`src/rtl/commutation_sequencer_if.sv`:
```
// Bundle of hall inputs, duty/enable/direction controls and gate/status outputs
// of the BLDC commutation sequencer.
interface commutation_sequencer_if;
    logic       h1;
    logic       h2;
    logic       h3;
    logic [3:0] d;
    logic       en;
    logic       dir;
    logic       a;
    logic       b;
    logic       c;
    logic       aa;
    logic       bb;
    logic       cc;
    logic       fault;
    logic [1:0] state;

    modport master (
        output h1, h2, h3, d, en, dir,
        input  a, b, c, aa, bb, cc, fault, state
    );

    modport slave (
        input  h1, h2, h3, d, en, dir,
        output a, b, c, aa, bb, cc, fault, state
    );
endinterface

```
`src/rtl/commutation_sequencer.sv`:
```
// Six-step BLDC commutation sequencer: hall synchronizer and stability filter,
// PWM on the selected high-side gate, dead-time on every commutation, stall and
// invalid-code fault detection.
module commutation_sequencer #(
    parameter int unsigned FILT      = 3,
    parameter int unsigned DEAD      = 2,
    parameter int unsigned STALL_MAX = 4095
) (
    input logic                    clk,
    input logic                    rst,
    commutation_sequencer_if.slave bus
);

    localparam int unsigned       FW       = (FILT > 1) ? $clog2(FILT + 1) : 1;
    localparam logic [FW-1:0]     FiltCnt  = FW'(FILT);
    localparam logic [3:0]        DeadLoad = 4'(DEAD - 1);
    localparam logic [11:0]       StallMax = 12'(STALL_MAX);

    typedef enum logic [1:0] {
        StIdle  = 2'd0,
        StDead  = 2'd1,
        StRun   = 2'd2,
        StFault = 2'd3
    } state_e;

    logic [2:0]    sync1_q, sync2_q, cand_q, hq_q, hq_d;
    logic [FW-1:0] filt_cnt_q, filt_cnt_d;
    logic [3:0]    pc_q, pc_d;
    logic [3:0]    dead_cnt_q;
    logic [11:0]   stall_q;
    logic [2:0]    run_hq_q;
    logic          run_dir_q;
    state_e        state_q;
    logic [2:0]    hi_q, lo_q;      // phase masks, bit 0 = A, bit 1 = B, bit 2 = C
    logic          fault_q;

    logic [2:0]    fwd_hi, fwd_lo, sel_hi, sel_lo;
    logic          hq_valid, pwm_on;

    // Stability filter: count consecutive identical synchronized codes
    always_comb begin
        filt_cnt_d = filt_cnt_q;
        hq_d       = hq_q;
        if (sync2_q != cand_q) begin
            filt_cnt_d = FW'(1);
        end else if (filt_cnt_q != FiltCnt) begin
            filt_cnt_d = filt_cnt_q + FW'(1);
        end
        if (filt_cnt_d == FiltCnt) begin
            hq_d = sync2_q;
        end
    end

    // Commutation table lookup, direction swap and PWM compare
    always_comb begin
        fwd_hi = 3'b000;
        fwd_lo = 3'b000;
        case (hq_q)
            3'b101:  begin fwd_hi = 3'b001; fwd_lo = 3'b010; end
            3'b100:  begin fwd_hi = 3'b001; fwd_lo = 3'b100; end
            3'b110:  begin fwd_hi = 3'b010; fwd_lo = 3'b100; end
            3'b010:  begin fwd_hi = 3'b010; fwd_lo = 3'b001; end
            3'b011:  begin fwd_hi = 3'b100; fwd_lo = 3'b001; end
            3'b001:  begin fwd_hi = 3'b100; fwd_lo = 3'b010; end
            default: begin fwd_hi = 3'b000; fwd_lo = 3'b000; end
        endcase
        sel_hi   = bus.dir ? fwd_lo : fwd_hi;
        sel_lo   = bus.dir ? fwd_hi : fwd_lo;
        hq_valid = (hq_q != 3'b000) && (hq_q != 3'b111);
        pc_d     = pc_q + 4'd1;
        // Gates are registered, so compare against the PC value they will coincide with
        pwm_on   = pc_d < bus.d;
    end

    // Hall synchronizer, accepted hall code and free-running PWM counter
    always_ff @(posedge clk) begin
        if (rst) begin
            sync1_q    <= 3'b000;
            sync2_q    <= 3'b000;
            cand_q     <= 3'b000;
            filt_cnt_q <= '0;
            hq_q       <= 3'b000;
            pc_q       <= 4'd0;
        end else begin
            sync1_q    <= {bus.h3, bus.h2, bus.h1};
            sync2_q    <= sync1_q;
            cand_q     <= sync2_q;
            filt_cnt_q <= filt_cnt_d;
            hq_q       <= hq_d;
            pc_q       <= pc_d;
        end
    end

    // Sequencer FSM with registered gate drives and fault flag
    always_ff @(posedge clk) begin
        if (rst) begin
            state_q    <= StIdle;
            hi_q       <= 3'b000;
            lo_q       <= 3'b000;
            fault_q    <= 1'b0;
            stall_q    <= 12'd0;
            dead_cnt_q <= 4'd0;
            run_hq_q   <= 3'b000;
            run_dir_q  <= 1'b0;
        end else begin
            hi_q    <= 3'b000;
            lo_q    <= 3'b000;
            stall_q <= 12'd0;
            if (!bus.en) begin
                state_q <= StIdle;
                fault_q <= 1'b0;
            end else begin
                unique case (state_q)
                    StIdle: begin
                        if (hq_valid) begin
                            state_q    <= StDead;
                            dead_cnt_q <= DeadLoad;
                        end
                    end
                    StDead: begin
                        if (!hq_valid) begin
                            state_q <= StFault;
                            fault_q <= 1'b1;
                        end else if (dead_cnt_q == 4'd0) begin
                            state_q   <= StRun;
                            hi_q      <= pwm_on ? sel_hi : 3'b000;
                            lo_q      <= sel_lo;
                            run_hq_q  <= hq_q;
                            run_dir_q <= bus.dir;
                        end else begin
                            dead_cnt_q <= dead_cnt_q - 4'd1;
                        end
                    end
                    StRun: begin
                        if (!hq_valid) begin
                            state_q <= StFault;
                            fault_q <= 1'b1;
                        end else if (hq_q != run_hq_q || bus.dir != run_dir_q) begin
                            state_q    <= StDead;
                            dead_cnt_q <= DeadLoad;
                        end else if (stall_q + 12'd1 == StallMax) begin
                            state_q <= StFault;
                            fault_q <= 1'b1;
                        end else begin
                            hi_q    <= pwm_on ? sel_hi : 3'b000;
                            lo_q    <= sel_lo;
                            stall_q <= stall_q + 12'd1;
                        end
                    end
                    StFault: begin
                        state_q <= StFault;
                    end
                endcase
            end
        end
    end

    assign bus.a     = hi_q[0];
    assign bus.b     = hi_q[1];
    assign bus.c     = hi_q[2];
    assign bus.aa    = lo_q[0];
    assign bus.bb    = lo_q[1];
    assign bus.cc    = lo_q[2];
    assign bus.fault = fault_q;
    assign bus.state = state_q;

endmodule

```
`src/flat_wrapper.sv`:
```
// flat-port wrapper written by rule: the top's interface ports become plain ports
module commutation_sequencer_flat 
#(
    parameter int unsigned FILT      = 3,
    parameter int unsigned DEAD      = 2,
    parameter int unsigned STALL_MAX = 4095
)
  (clk, rst, bus_h1, bus_h2, bus_h3, bus_d, bus_en, bus_dir, bus_a, bus_b, bus_c, bus_aa, bus_bb, bus_cc, bus_fault, bus_state);
  commutation_sequencer_if bus_i ();
  input logic clk;
  input logic rst;
  input wire logic [$bits(bus_i.h1)-1:0] bus_h1;
  input wire logic [$bits(bus_i.h2)-1:0] bus_h2;
  input wire logic [$bits(bus_i.h3)-1:0] bus_h3;
  input wire logic [$bits(bus_i.d)-1:0] bus_d;
  input wire logic [$bits(bus_i.en)-1:0] bus_en;
  input wire logic [$bits(bus_i.dir)-1:0] bus_dir;
  output wire logic [$bits(bus_i.a)-1:0] bus_a;
  output wire logic [$bits(bus_i.b)-1:0] bus_b;
  output wire logic [$bits(bus_i.c)-1:0] bus_c;
  output wire logic [$bits(bus_i.aa)-1:0] bus_aa;
  output wire logic [$bits(bus_i.bb)-1:0] bus_bb;
  output wire logic [$bits(bus_i.cc)-1:0] bus_cc;
  output wire logic [$bits(bus_i.fault)-1:0] bus_fault;
  output wire logic [$bits(bus_i.state)-1:0] bus_state;
  assign bus_i.h1 = bus_h1;
  assign bus_i.h2 = bus_h2;
  assign bus_i.h3 = bus_h3;
  assign bus_i.d = bus_d;
  assign bus_i.en = bus_en;
  assign bus_i.dir = bus_dir;
  assign bus_a = bus_i.a;
  assign bus_b = bus_i.b;
  assign bus_c = bus_i.c;
  assign bus_aa = bus_i.aa;
  assign bus_bb = bus_i.bb;
  assign bus_cc = bus_i.cc;
  assign bus_fault = bus_i.fault;
  assign bus_state = bus_i.state;
  commutation_sequencer #(.FILT(FILT), .DEAD(DEAD), .STALL_MAX(STALL_MAX)) u_core (.clk(clk), .rst(rst), .bus(bus_i));
endmodule
```
`config.mk`:
```
export PLATFORM = asap7
export DESIGN_NAME = commutation_sequencer_flat
export DESIGN_NICKNAME = d
export VERILOG_FILES = /design/src/rtl/commutation_sequencer_if.sv /design/src/rtl/commutation_sequencer.sv /design/src/flat_wrapper.sv
export SDC_FILE = /design/constraint.sdc
export NUM_CORES = 1
export LEC_CHECK = 0
export BUFFER_PORTS_ARGS = -buffer_cell BUFx3_ASAP7_75t_R
export CAP_MARGIN = 40
export CORE_MARGIN = 1
export CORE_UTILIZATION = 56
export CORNER = WC
export CTS_BUF_LIST = BUFx16f_ASAP7_75t_R
export DETAILED_ROUTE_END_ITERATION = 10
export PLACE_DENSITY = 0.73
export SLEW_MARGIN = 20
export SYNTH_ARGS = -nofsm -noshare
export SYNTH_HDL_FRONTEND = slang
export SYNTH_SLANG_ARGS = --single-unit
```
`constraint.sdc`:
```
# times in ps, capacitances in fF
create_clock -name clk -period 970 [get_ports clk]
set_input_delay 194 -clock clk [delete_from_list [all_inputs] [get_ports clk]]
set_output_delay 194 -clock clk [all_outputs]
set_load 5 [all_outputs]
```
Yosys cells after proc, flatten, opt, wreduce, memory -nomap -nowiden
Index checks and enable logic that the tools add are counted.
{"block": "word_totals", "reg_bits": 47, "latch_bits": 0, "ram_bits": 0, "romBits": 0, "in_bits": 11, "output_inout_bits": 9, "wordCells": 104, "mem_count": 0}
{"block": "op_classes", "n_addsub": 4, "mul": 0, "div_mod_pow": 0, "order_cmp": 1, "n_eq_ne": 26, "shift": 0, "mux": 37, "bitwise": 3, "reduce_logical": 19}
{"op": "3-bit two-way mux", "count": 13}
{"op": "4-bit two-way mux", "count": 5}
{"op": "3-bit one-hot mux with 3 select lines", "count": 2}
{"op": "2-bit two-way mux", "count": 8}
{"op": "2-bit OR reduction", "count": 7}
{"op": "12-bit by 1-bit adder with 12-bit output, second input constant", "count": 1}
{"op": "12-bit == test, second input constant", "count": 1}
{"op": "3-bit inequality test, second input constant", "count": 4}
{"op": "3-bit one-hot mux with 2 select lines", "count": 2}
{"op": "4-bit one-hot mux with 3 select lines", "count": 1}
{"op": "3-bit == test, second input constant", "count": 3}
{"op": "2-bit by 1-bit inequality test with 1-bit output, second input constant", "count": 4}
{"op": "2-bit one-hot mux with 4 select lines", "count": 1}
{"op": "4-bit AND reduction", "count": 2}
{"op": "7-bit AND reduction", "count": 1}
{"op": "2-bit == test, second input constant", "count": 3}
{"op": "3-bit by 2-bit == test with 1-bit output, second input constant", "count": 2}
{"op": "2-bit inequality test, second input constant", "count": 3}
{"op": "3-bit inequality test", "count": 2}
{"op": "3-bit nonzero test", "count": 2}
{"op": "6-bit OR reduction", "count": 1}
{"op": "4-bit by 1-bit adder with 4-bit output, second input constant", "count": 1}
{"op": "4-bit logical NOT", "count": 1}
{"op": "4-bit less-than comparator", "count": 1}
{"op": "14 further kinds", "count": 19}

Longest topological paths before layout
Gate-level depths: netlist of the first run.
{"block": "logic_depth", "word_depth": 9, "mapped_depth": 8, "ltp_nobuf": 5}

Worst setup path after synthesis of the first run
Ideal clock, no wire load.
{"block": "synth_timing", "kind": "input-to-reg", "start": "input port bus_dir", "end": "register u_core.hi_q[1]", "setup_time_ps": 26.8, "t_arrival_ps": 544.1, "t_required_ps": 943.2, "setup_slack_ps": 399.0, "cell_stages": 7, "path_buffers": 2, "cell_sequence": "BUFx2 > XOR2x2 > AND4x1 > AND5x1 > AO21x2 > OA211x2 > BUFx6f"}
{"block": "synth_between", "elab_chain_len": 6}
{"element": "start: declaration", "line_no": "flat_wrapper.sv:17", "source": "input wire logic [$bits(bus_i.dir)-1:0] bus_dir;"}
{"element": "3-bit two-way mux", "line_no": "commutation_sequencer.sv:67", "source": "sel_hi = bus.dir ? fwd_lo : fwd_hi;"}
{"element": "3-bit two-way mux", "line_no": "commutation_sequencer.sv:126, commutation_sequencer.sv:145"}
{"element": "3-bit two-way mux", "line_no": "commutation_sequencer.sv:141", "source": "end else if (stall_q + 12'd1 == StallMax) begin"}
{"element": "3-bit two-way mux", "line_no": "commutation_sequencer.sv:138", "source": "end else if (hq_q != run_hq_q || bus.dir != run_dir_q) begin"}
{"element": "3-bit two-way mux", "line_no": "commutation_sequencer.sv:135", "source": "if (!hq_valid) begin"}
{"element": "3-bit one-hot mux with 2 select lines *", "line_no": "commutation_sequencer.sv:113", "source": "unique case (state_q)"}
{"element": "end signal: assignment", "line_no": "commutation_sequencer.sv:126", "source": "hi_q <= pwm_on ? sel_hi : 3'b000;"}
{"element": "end signal: assignment", "line_no": "commutation_sequencer.sv:145", "source": "hi_q <= pwm_on ? sel_hi : 3'b000;"}
{"element": "end: declaration", "line_no": "commutation_sequencer.sv:34", "source": "logic [2:0] hi_q, lo_q;"}
Mark *: on every way between the ends. The rest lies on a longest branch, timed or not.
A chain may end at the register's enable or synchronous reset.

Worst setup path after layout of the first run
{"block": "layout_timing", "start": "input port rst", "end": "register u_core.stall_q[10]"}
{"block": "layout_between", "elab_chain_len": 1}
{"element": "start: declaration", "line_no": "flat_wrapper.sv:11", "source": "input logic rst;"}
{"element": "6-bit OR reduction (no line)"}
{"element": "end signal: assignment", "line_no": "commutation_sequencer.sv:147", "source": "stall_q <= stall_q + 12'd1;"}
{"element": "end: declaration", "line_no": "commutation_sequencer.sv:30", "source": "logic [11:0] stall_q;"}
No other way between the ends.

==> flow_metrics.env, run 1 <==
export IMPL_outcome="completed"
export IMPL_final_period_minus_worst_setup_slack_ps=537
export IMPL_chipWidth_um=9.65
export IMPL_n_antenna_cell=0
export IMPL_floorplan_io_pins=20
export IMPL_cp_max_fo=18
export IMPL_netlist_top_cells_count="DFFHQNx1_ASAP7_75t_R, AND3x1_ASAP7_75t_R, INVx1_ASAP7_75t_R, BUFx2_ASAP7_75t_R, NOR2x1_ASAP7_75t_R"
export IMPL_critPathBufInv=2
export IMPL_synth_xor_xnor_area_share=0.0686
export IMPL_slowest_delay_ps=87
export IMPL_wire_length_of_the_first_global_routing_pass_um=737
export IMPL_max_cap_viol_count=0
export IMPL_adder_cell_share_of_the_synthesized_area=0.00801
export IMPL_totalNegativeSetupSlack_ps=0
export IMPL_cts_tree="built"
export IMPL_synth_top_area_frac=0.419
export IMPL_fillers=303
export IMPL_place_port_buffers=19
export IMPL_slowest_stage="INVx1_ASAP7_75t_R"
export IMPL_design_area_um2=35.9
export IMPL_final_core_util=0.624
export IMPL_synth_fp_nets=260
export IMPL_via_count=1913
export IMPL_timing_final_max_slew_violations=0
export IMPL_syn_cell_area_um2=32.7
export IMPL_drtPass1Iterations=3
export IMPL_cp_arrival_ps=571
export IMPL_power_share_clock=0.430
export IMPL_synth_async_reset_ratio=0
export IMPL_grt_use_total=0.0622
export IMPL_cts_post_setup_buffers_inserted=0
export IMPL_initial_core_util=0.569
export IMPL_ys_seq_elements=47
export IMPL_cells_taking_the_most_area_after_synthesis="DFFHQNx1_ASAP7_75t_R, AND3x1_ASAP7_75t_R, OA211x2_ASAP7_75t_R, XOR2x2_ASAP7_75t_R, BUFx2_ASAP7_75t_R"
export IMPL_cp_top_family="simple AND/OR/NAND/NOR gates"
export IMPL_comb_power_share=0.113
export IMPL_synth_most_common_cell="DFFHQNx1_ASAP7_75t_R"
export IMPL_worst_slew_pin_transition_ps=159
export IMPL_crit_path_cell_trace="BUFx3, INVx1, AND2x2, AND5x1, AND2x2, AND3x1"
export IMPL_worst_path_most_repeated_cell="AND2x2_ASAP7_75t_R"
export IMPL_crit_path_end_kind="register"
export IMPL_postLayoutSetupSlackWorst_ps=433
export IMPL_postRouteWirelength_um=425
export IMPL_ctsLongestPathBuffers=2
export IMPL_layout_drive_gt1_share=0.336
export IMPL_postRouteAntennaNets=0
export IMPL_timing_fmax_ghz=1.86
export IMPL_hold_viol=0
export IMPL_powerDensity_nw_per_um2=3010
export IMPL_vdd_drop_max_mv=0.874
export IMPL_ys_warn_count=1
export IMPL_core_area_um2=57.6
export IMPL_leakagePower_nw=461
export IMPL_switching_power_uw=25.1
export IMPL_cts_htree_levels=2
export IMPL_pre_cts_ws_ps=370
export IMPL_finalNetCount=263
export IMPL_site_row_count=28
export IMPL_distinct_cells_synth=30
export IMPL_clock_root_buffer="BUFx16f_ASAP7_75t_R"
export IMPL_synth_comb_area_leader="simple AND/OR/NAND/NOR gates"
export IMPL_path_class="input port to register"
export IMPL_dp_hpwl_um=315
export IMPL_hold_class="register to register"
export IMPL_worst_slew_margin_rel=0.503
export IMPL_synth_area_per_cell_um2=0.132
export IMPL_post_route_drc_count=0
export IMPL_synthCells=249
export IMPL_post_cts_hold_buffer_count=0
export IMPL_cp_start_kind="input port"
export IMPL_tritoncts_num_sinks=47
export IMPL_dieArea_um2=93.0
export IMPL_area_growth_pct=9.66
export IMPL_clk_pin_slew_ps=17
export IMPL_seq_power_share=0.457
export IMPL_post_synth_and_or_nand_nor_area_fraction=0.283
export IMPL_route_detailed_vias_per_inst=6.19
export IMPL_cts_resized=0
export IMPL_setup_viol_count_final=0
export IMPL_worst_skew_pair_late_latency_ps=56
export IMPL_totalPowerFinal_uw=108
export IMPL_critical_path_data_required_time_ps=1004
export IMPL_cts_buffers=5
export IMPL_wire_per_inst_um=1.38
export IMPL_yosys_area_top_type="DFFHQNx1_ASAP7_75t_R"
export IMPL_gp_congestion=0.538
export IMPL_postSynth_topFlopCell="DFFHQNx1_ASAP7_75t_R"
export IMPL_finalCritPeriodShare=0.554
export IMPL_rsz0062_at_grt="no"
export IMPL_compound_gate_portion_of_the_synthesized_area=0.126
export IMPL_worst_clock_skew_ps=3.21
export IMPL_detailedRoute_firstIterationViolations=19
export IMPL_power_report_internal_total_uw=82.5
export IMPL_overflow_after_grt=0
export IMPL_switching_share=0.232
export IMPL_vias_in_the_first_global_route=1801
export IMPL_die_y_um=9.65
export IMPL_synth_yosys_seq_area_share=0.419
export IMPL_grt_start_max_net_pins=19
export IMPL_placement_cell_area_um2=34.1
logic make-up after synthesis:
kind of cell | count (synthesis)
flip-flops | 47
AO/OA/AOI/OAI | 37
buffers and inverters | 50
adder cells (fa/ha/maj) | 2
XOR/XNOR | 14
AND/OR/NAND/NOR | 99
layout by cell type (no fill, tap or decap), types with 2 or more instances in the layout:
| master | count |
|---|---|
| BUFx3_ASAP7_75t_R | 19 |
| AO21x1_ASAP7_75t_R | 6 |
| OR2x2_ASAP7_75t_R | 6 |
| XOR2x2_ASAP7_75t_R | 9 |
| AND3x1_ASAP7_75t_R | 27 |
| OA21x2_ASAP7_75t_R | 7 |
| OR3x1_ASAP7_75t_R | 8 |
| OAI21x1_ASAP7_75t_R | 4 |
| NAND3x1_ASAP7_75t_R | 2 |
| AOI21x1_ASAP7_75t_R | 2 |
| MAJx2_ASAP7_75t_R | 2 |
| DFFHQNx1_ASAP7_75t_R | 47 |
| OA211x2_ASAP7_75t_R | 13 |
| AND4x1_ASAP7_75t_R | 5 |
| BUFx16f_ASAP7_75t_R | 5 |
| NOR2x1_ASAP7_75t_R | 14 |
| NOR3x1_ASAP7_75t_R | 2 |
| NAND2x1_ASAP7_75t_R | 13 |
| XNOR2x2_ASAP7_75t_R | 5 |
| AND2x2_ASAP7_75t_R | 13 |
| INVx1_ASAP7_75t_R | 27 |
| OR5x1_ASAP7_75t_R | 5 |
| AO32x1_ASAP7_75t_R | 2 |
| INVx2_ASAP7_75t_R | 2 |
state kept, by name (all words and copies together) (netlist names), 2 cells and up:
| name | flops |
|---|---|
| u_core.cand_q | 3 |
| u_core.dead_cnt_q | 4 |
| u_core.hq_q | 3 |
| u_core.bus.state | 2 |
| u_core.run_hq_q | 3 |
| u_core.stall_q | 12 |
| u_core.sync2_q | 3 |
| u_core.sync1_q | 3 |
| u_core.filt_cnt_q | 2 |
| u_core.lo_q | 3 |
| u_core.pc_q | 4 |
| u_core.hi_q | 3 |
power by group through the flow:
stage,Combinational [mW],Clock [mW],Sequential [mW]
CTS,0.0122,0.0467,0.0494
floorplan,0.0116,0,0.0497
detailed placement,0.0122,0,0.0506
global route,0.0129,0.0482,0.0495
finish,0.0122,0.0465,0.0494
global placement,0.0121,0,0.0506
final cells by class:
class                   count  area, um2  share of cell area
clock buffers               5       1.60              0.0447
clock inverters             3      0.233             0.00650
inverters                  27       1.18              0.0329
multi-input cells         152       15.9               0.443
flip-flops and latches     47       13.7               0.382
well taps                  56       1.63              0.0455
repair buffers             19       1.66              0.0463
layer usage:
| layer | global-route usage | share of wire | wire, um |
|---|---|---|---|
| M4 | 0.0268 | 0.059 | 25 |
| M3 | 0.118 | 0.48 | 203 |
| M7 | 0 | 0 | 0 |
| M2 | 0.140 | 0.43 | 184 |
| M6 | 0 | 0 | 0 |
| M5 | 0.0199 | 0.026 | 11 |
final timing paths:
path	start	to	slack, ps	cells after the start
max	rst	u_core.stall_q[10]	433	6
min	u_core.sync1_q[1]	u_core.sync2_q[1]	73	1
max reg2reg	u_core.stall_q[0]	u_core.hi_q[2]	456	5
min reg2reg	u_core.sync1_q[1]	u_core.sync2_q[1]	73	1
stage by stage:
| step | hold slack (ps) | std cells |
|---|---|---|
| 2_1_floorplan | 71.7 | 249 |
| 3_3_place_gp | 72.2 | 301 |
| 3_5_place_dp | 73.5 | 301 |
| 4_1_cts | 73.9 | 309 |
| 5_1_grt | 75.6 | 309 |
| 6_report | 73.2 | 309 |
Power figures use the tool's default switching activity.
==> run 2, diff against run 1 <==
clock period = 510 ps   (was 970 ps; I/O delays follow)
==> flow_metrics.env, run 2 (synthesized netlist as in run 1, its figures left out) <==
export IMPL_outcome="completed"
export IMPL_cts_post_setup_buffers_inserted=0
export IMPL_cts_htree_levels=2
export IMPL_leakagePower_nw=471
export IMPL_gp_congestion=0.533
export IMPL_crit_path_end_kind="register"
export IMPL_grt_use_total=0.0637
export IMPL_globalRoute_busiestLayer="M2"
export IMPL_finalCritPeriodShare=0.887
export IMPL_critPathBufInv=0
export IMPL_gr_usage_m3=0.124
export IMPL_vdd_drop_max_mv=2.11
export IMPL_power_report_internal_total_uw=157
export IMPL_switching_share=0.232
export IMPL_cp_arrival_ps=487
export IMPL_overflow_after_grt=0
export IMPL_core_area_um2=57.6
export IMPL_post_cts_hold_buffer_count=0
export IMPL_ctsLongestPathBuffers=2
export IMPL_drtPass1Iterations=3
export IMPL_setup_viol_count_final=0
export IMPL_seq_power_share=0.455
export IMPL_n_antenna_cell=0
export IMPL_power_share_clock=0.430
export IMPL_place_port_buffers=19
export IMPL_post_route_drc_count=0
export IMPL_floorplan_io_pins=20
export IMPL_vias_in_the_first_global_route=1839
export IMPL_powerDensity_nw_per_um2=5650
export IMPL_postRouteAntennaNets=0
export IMPL_clock_root_buffer="BUFx16f_ASAP7_75t_R"
export IMPL_cts_resized=0
export IMPL_postLayoutSetupSlackWorst_ps=57.9
export IMPL_cts_buffers=5
export IMPL_layout_drive_gt1_share=0.354
export IMPL_dieArea_um2=93.0
export IMPL_wire_length_of_the_first_global_routing_pass_um=752
export IMPL_m4_usage=0.0263
export IMPL_critical_path_depth=5
export IMPL_cp_start_kind="register"
export IMPL_logic_depth_of_the_worst_register_to_register_path=5
export IMPL_worst_slew_pin_transition_ps=124
export IMPL_die_y_um=9.65
export IMPL_route_detailed_vias_per_inst=6.20
export IMPL_largest_register_ffs=12
export IMPL_pre_cts_ws_ps=57.7
export IMPL_initial_core_util=0.569
export IMPL_grt_start_max_net_pins=18
export IMPL_slowest_delay_ps=124
export IMPL_whs_path_depth=1
export IMPL_finish_cell_count_without_fillers=316
export IMPL_hold_viol=0
export IMPL_cts_tree="built"
export IMPL_layout_cells_most_common_list="DFFHQNx1_ASAP7_75t_R, INVx1_ASAP7_75t_R, AND3x1_ASAP7_75t_R"
export IMPL_crit_path_cell_trace="NOR3x1, NOR2x1, AND5x1, AND2x2, AND3x1"
export IMPL_switching_power_uw=47.7
export IMPL_detailedRoute_firstIterationViolations=47
export IMPL_site_row_count=28
export IMPL_worst_skew_pair_late_latency_ps=56
export IMPL_dp_hpwl_um=329
export IMPL_wire_per_inst_um=1.41
export IMPL_chipWidth_um=9.65
export IMPL_timing_final_max_slew_violations=0
export IMPL_area_growth_pct=11.2
export IMPL_via_count=1960
export IMPL_finalNetCount=270
export IMPL_cp_top_family="simple AND/OR/NAND/NOR gates"
export IMPL_cp_max_fo=9
export IMPL_global_route_usage_m2=0.140
export IMPL_clk_pin_slew_ps=17
export IMPL_tritoncts_num_sinks=47
export IMPL_final_period_minus_worst_setup_slack_ps=452
export IMPL_layout_commonest_cell="DFFHQNx1_ASAP7_75t_R"
export IMPL_totalNegativeSetupSlack_ps=0
export IMPL_max_cap_viol_count=0
export IMPL_largest_register="u_core.stall_q"
export IMPL_dpl_cell_count=308
export IMPL_largestRegisters="u_core.stall_q: 12 flops, u_core.dead_cnt_q: 4 flops, u_core.pc_q: 4 flops"
export IMPL_worst_clock_skew_ps=2.97
export IMPL_path_class="register to register"
export IMPL_timing_fmax_ghz=2.21
export IMPL_worst_slew_margin_rel=0.614
export IMPL_critical_path_data_required_time_ps=545
export IMPL_hold_class="register to register"
export IMPL_slowest_stage="DFFHQNx1_ASAP7_75t_R"
export IMPL_postRouteWirelength_um=444
export IMPL_comb_power_share=0.115
export IMPL_rsz0062_at_grt="no"
-- run 2: worst paths after layout --
check | start | to | slack (ps)
max | u_core.hq_q[0] | u_core.stall_q[10] | 58
min reg2reg | u_core.sync1_q[0] | u_core.sync2_q[0] | 69
min | u_core.sync1_q[0] | u_core.sync2_q[0] | 69
max reg2reg | u_core.hq_q[0] | u_core.stall_q[10] | 58
-- run 2: per-stage QoR --
step	total power [mW]	hold WS [ps]	util	instance area, um2
6_report	0.206	69.5	0.633	36.4
2_1_floorplan	0.116	71.7	-	32.7
3_3_place_gp	0.119	72.4	0.601	34.6
5_1_grt	0.210	71.2	0.633	36.4
4_1_cts	0.206	70.5	0.633	36.4
3_5_place_dp	0.119	72.6	0.601	34.6
-- run 2: power groups by stage --
| stage | registers [mW] | clock network, mW | logic, mW |
|---|---|---|---|
| 2_1_floorplan | 0.0944 | 0 | 0.0218 |
| 5_1_grt | 0.0937 | 0.0913 | 0.0249 |
| 3_3_place_gp | 0.0958 | 0 | 0.0235 |
| 3_5_place_dp | 0.0958 | 0 | 0.0236 |
| 4_1_cts | 0.0936 | 0.0890 | 0.0237 |
| 6_report | 0.0936 | 0.0883 | 0.0237 |
-- run 2: area by class of cell --
type	instances	area (um2)
clock buffers	5	1.60
well taps	56	1.63
repair buffers	26	2.17
multi-input cells	152	15.9
inverters	27	1.18
flip-flops and latches	47	13.7
fillers	302	21.1
clock inverters	3	0.233
-- run 2: per-layer routing --
metal	wire, um	up-vias
M1	-	846
M2	178	1036
M3	221	63
M4	32	15
M5	12	0
M6	0	0
M7	0	-
==> run 3, diff against run 2 <==
ABC_AREA = 1   (was not set)
==> flow_metrics.env, run 3 <==
export IMPL_route_detailed_vias_per_inst=5.68
export IMPL_postSynth_topFlopCell="DFFHQNx1_ASAP7_75t_R"
export IMPL_cp_start_kind="register"
export IMPL_area_growth_pct=11.7
export IMPL_hold_class="register to register"
export IMPL_layout_commonest_cell="DFFHQNx1_ASAP7_75t_R"
export IMPL_switching_share=0.260
export IMPL_vdd_drop_max_mv=1.73
export IMPL_switching_power_uw=56.2
export IMPL_detailedRoute_firstIterationViolations=43
export IMPL_chipWidth_um=10.2
export IMPL_place_port_buffers=19
export IMPL_core_area_um2=63.4
export IMPL_tritoncts_num_sinks=47
export IMPL_synth_yosys_seq_area_share=0.367
export IMPL_final_period_minus_worst_setup_slack_ps=469
export IMPL_timing_final_max_slew_violations=0
export IMPL_cp_arrival_ps=506
export IMPL_synth_most_common_cell="DFFHQNx1_ASAP7_75t_R"
export IMPL_worstHoldStart="u_core.sync1_q[0]"
export IMPL_clock_root_buffer="BUFx16f_ASAP7_75t_R"
export IMPL_worst_slew_pin_transition_ps=118
export IMPL_detail_route_wirelength_m2_um=202
export IMPL_final_core_util=0.657
export IMPL_synth_area_per_cell_um2=0.131
export IMPL_max_cap_viol_count=0
export IMPL_n_antenna_cell=0
export IMPL_post_cts_hold_buffer_count=0
export IMPL_grt_start_max_net_pins=20
export IMPL_yosys_area_top_type="DFFHQNx1_ASAP7_75t_R"
export IMPL_grt_use_total=0.0629
export IMPL_worst_clock_skew_ps=3.89
export IMPL_cts_buffers=5
export IMPL_distinct_cells_synth=31
export IMPL_synth_fp_nets=295
export IMPL_vias_in_the_first_global_route=1975
export IMPL_largest_register_ffs=12
export IMPL_ys_seq_elements=47
export IMPL_layout_drive_gt1_share=0.298
export IMPL_cts_htree_levels=2
export IMPL_layout_cells_most_common_list="DFFHQNx1_ASAP7_75t_R, INVx1_ASAP7_75t_R, NOR2x1_ASAP7_75t_R"
export IMPL_leakagePower_nw=526
export IMPL_seq_power_share=0.432
export IMPL_worst_slew_margin_rel=0.631
export IMPL_ys_warn_count=1
export IMPL_powerDensity_nw_per_um2=5200
export IMPL_largestRegisters="u_core.stall_q: 12 flops, u_core.dead_cnt_q: 4 flops, u_core.pc_q: 4 flops"
export IMPL_m4RoutedLength_um=27
export IMPL_dieArea_um2=103
export IMPL_largest_register="u_core.stall_q"
export IMPL_post_route_drc_count=0
export IMPL_dp_hpwl_um=370
export IMPL_wire_length_of_the_first_global_routing_pass_um=841
export IMPL_initial_core_util=0.588
export IMPL_setup_viol_count_final=0
export IMPL_floorplan_io_pins=20
export IMPL_syn_cell_area_um2=37.3
export IMPL_postRouteAntennaNets=0
export IMPL_wire_per_inst_um=1.30
export IMPL_drtPass1Iterations=5
export IMPL_worst_skew_pair_late_latency_ps=57
export IMPL_netlist_top_cells_count="DFFHQNx1_ASAP7_75t_R, INVx1_ASAP7_75t_R, NOR2x1_ASAP7_75t_R, NAND2x1_ASAP7_75t_R, AOI21x1_ASAP7_75t_R"
export IMPL_ctsLongestPathBuffers=2
export IMPL_die_y_um=10.2
export IMPL_clk_pin_slew_ps=18
export IMPL_gp_congestion=0.516
export IMPL_comb_power_share=0.149
export IMPL_finalNetCount=312
export IMPL_site_row_count=29
export IMPL_crit_path_end_kind="register"
export IMPL_hold_viol=0
export IMPL_rsz0062_at_grt="no"
export IMPL_synth_top_area_frac=0.367
export IMPL_path_class="register to register"
export IMPL_crit_reg2reg_launch="u_core.stall_q[0]"
export IMPL_power_share_clock=0.419
export IMPL_cells_taking_the_most_area_after_synthesis="DFFHQNx1_ASAP7_75t_R, NOR2x1_ASAP7_75t_R, AOI21x1_ASAP7_75t_R, NAND2x1_ASAP7_75t_R, XOR2x2_ASAP7_75t_R"
export IMPL_via_count=2045
export IMPL_final_hold_worst_slack_ps=72.6
export IMPL_route_m3_wl_um=225
export IMPL_fillers=342
export IMPL_totalNegativeSetupSlack_ps=0
export IMPL_critical_path_data_required_time_ps=546
export IMPL_cts_tree="built"
export IMPL_cts_post_setup_buffers_inserted=0
export IMPL_cts_resized=0
export IMPL_postRouteWirelength_um=467
export IMPL_power_report_internal_total_uw=160
export IMPL_finalCritPeriodShare=0.920
export IMPL_timing_fmax_ghz=2.13
export IMPL_synthCells=284
export IMPL_overflow_after_grt=0
export IMPL_synth_async_reset_ratio=0
export IMPL_cp_max_fo=6
export IMPL_outcome="completed"
export IMPL_crit_start="u_core.stall_q[0]"
-- run 3: kinds of logic after synthesis --
| kind of cell | after synthesis | share of synthesized area |
|---|---|---|
| buffers and inverters | 54 | 0.0821 |
| adder cells (fa/ha/maj) | 2 | 0.00704 |
| XOR/XNOR | 17 | 0.0735 |
| AND/OR/NAND/NOR | 113 | 0.318 |
| AO/OA/AOI/OAI | 51 | 0.152 |
| flip-flops | 47 | 0.367 |
-- run 3: worst paths after layout --
check | end | slack [ps] | depth (start not counted)
max reg2reg | u_core.stall_q[1] | 41 | 9
min | u_core.sync2_q[0] | 73 | 1
max | u_core.stall_q[1] | 41 | 9
min reg2reg | u_core.sync2_q[0] | 73 | 1
-- run 3: per-layer routing --
| layer | up-vias | part of all wire | track usage |
|---|---|---|---|
| M7 | - | 0 | 0 |
| M6 | 0 | 0 | 0 |
| M5 | 0 | 0.026 | 0.0206 |
| M4 | 13 | 0.058 | 0.0222 |
| M3 | 41 | 0.48 | 0.123 |
| M2 | 1066 | 0.43 | 0.141 |
| M1 | 925 | - | - |
-- run 3: metrics by stage --
step | area, um2 | std cells | worst slack, ps | power, mW
2_1_floorplan | 37.3 | 284 | 62.8 | 0.124
3_3_place_gp | 39.8 | 352 | 45.0 | 0.128
3_5_place_dp | 39.8 | 352 | 35.1 | 0.128
4_1_cts | 41.7 | 360 | 38.4 | 0.218
5_1_grt | 41.7 | 360 | 17.0 | 0.222
6_report | 41.7 | 360 | 40.8 | 0.216
-- run 3: layout make-up --
cell class | count | area [um2] | share of cell area
Multi-Input combinational cell | 183 | 20.5 | 0.493
Sequential cell | 47 | 13.7 | 0.329
Timing Repair Buffer | 23 | 1.95 | 0.0469
Inverter | 41 | 1.88 | 0.0452
Tap cell | 58 | 1.69 | 0.0406
Clock buffer | 5 | 1.60 | 0.0385
Clock inverter | 3 | 0.292 | 0.00700
-- run 3: power by group through the flow --
stage                     Combinational, mW  Clock (mW)  Sequential [mW]
after detailed placement             0.0323           0           0.0959
final                                0.0322      0.0907           0.0935
after CTS                            0.0325      0.0922           0.0935
after floorplan                      0.0295           0           0.0949
after global placement               0.0322           0           0.0958
after global routing                 0.0341      0.0947           0.0936
-- run 3: critical path, stage by stage (launching register included) --
cell	delay, ps
DFFHQNx1_ASAP7_75t_R	103
NOR2x2_ASAP7_75t_R	48
NAND2x2_ASAP7_75t_R	39
NOR2x1_ASAP7_75t_R	25
XOR2x2_ASAP7_75t_R	55
NAND2x1_ASAP7_75t_R	25
NOR2x1_ASAP7_75t_R	19
AOI21x1_ASAP7_75t_R	32
BUFx2_ASAP7_75t_R	56
AND3x4_ASAP7_75t_R	45
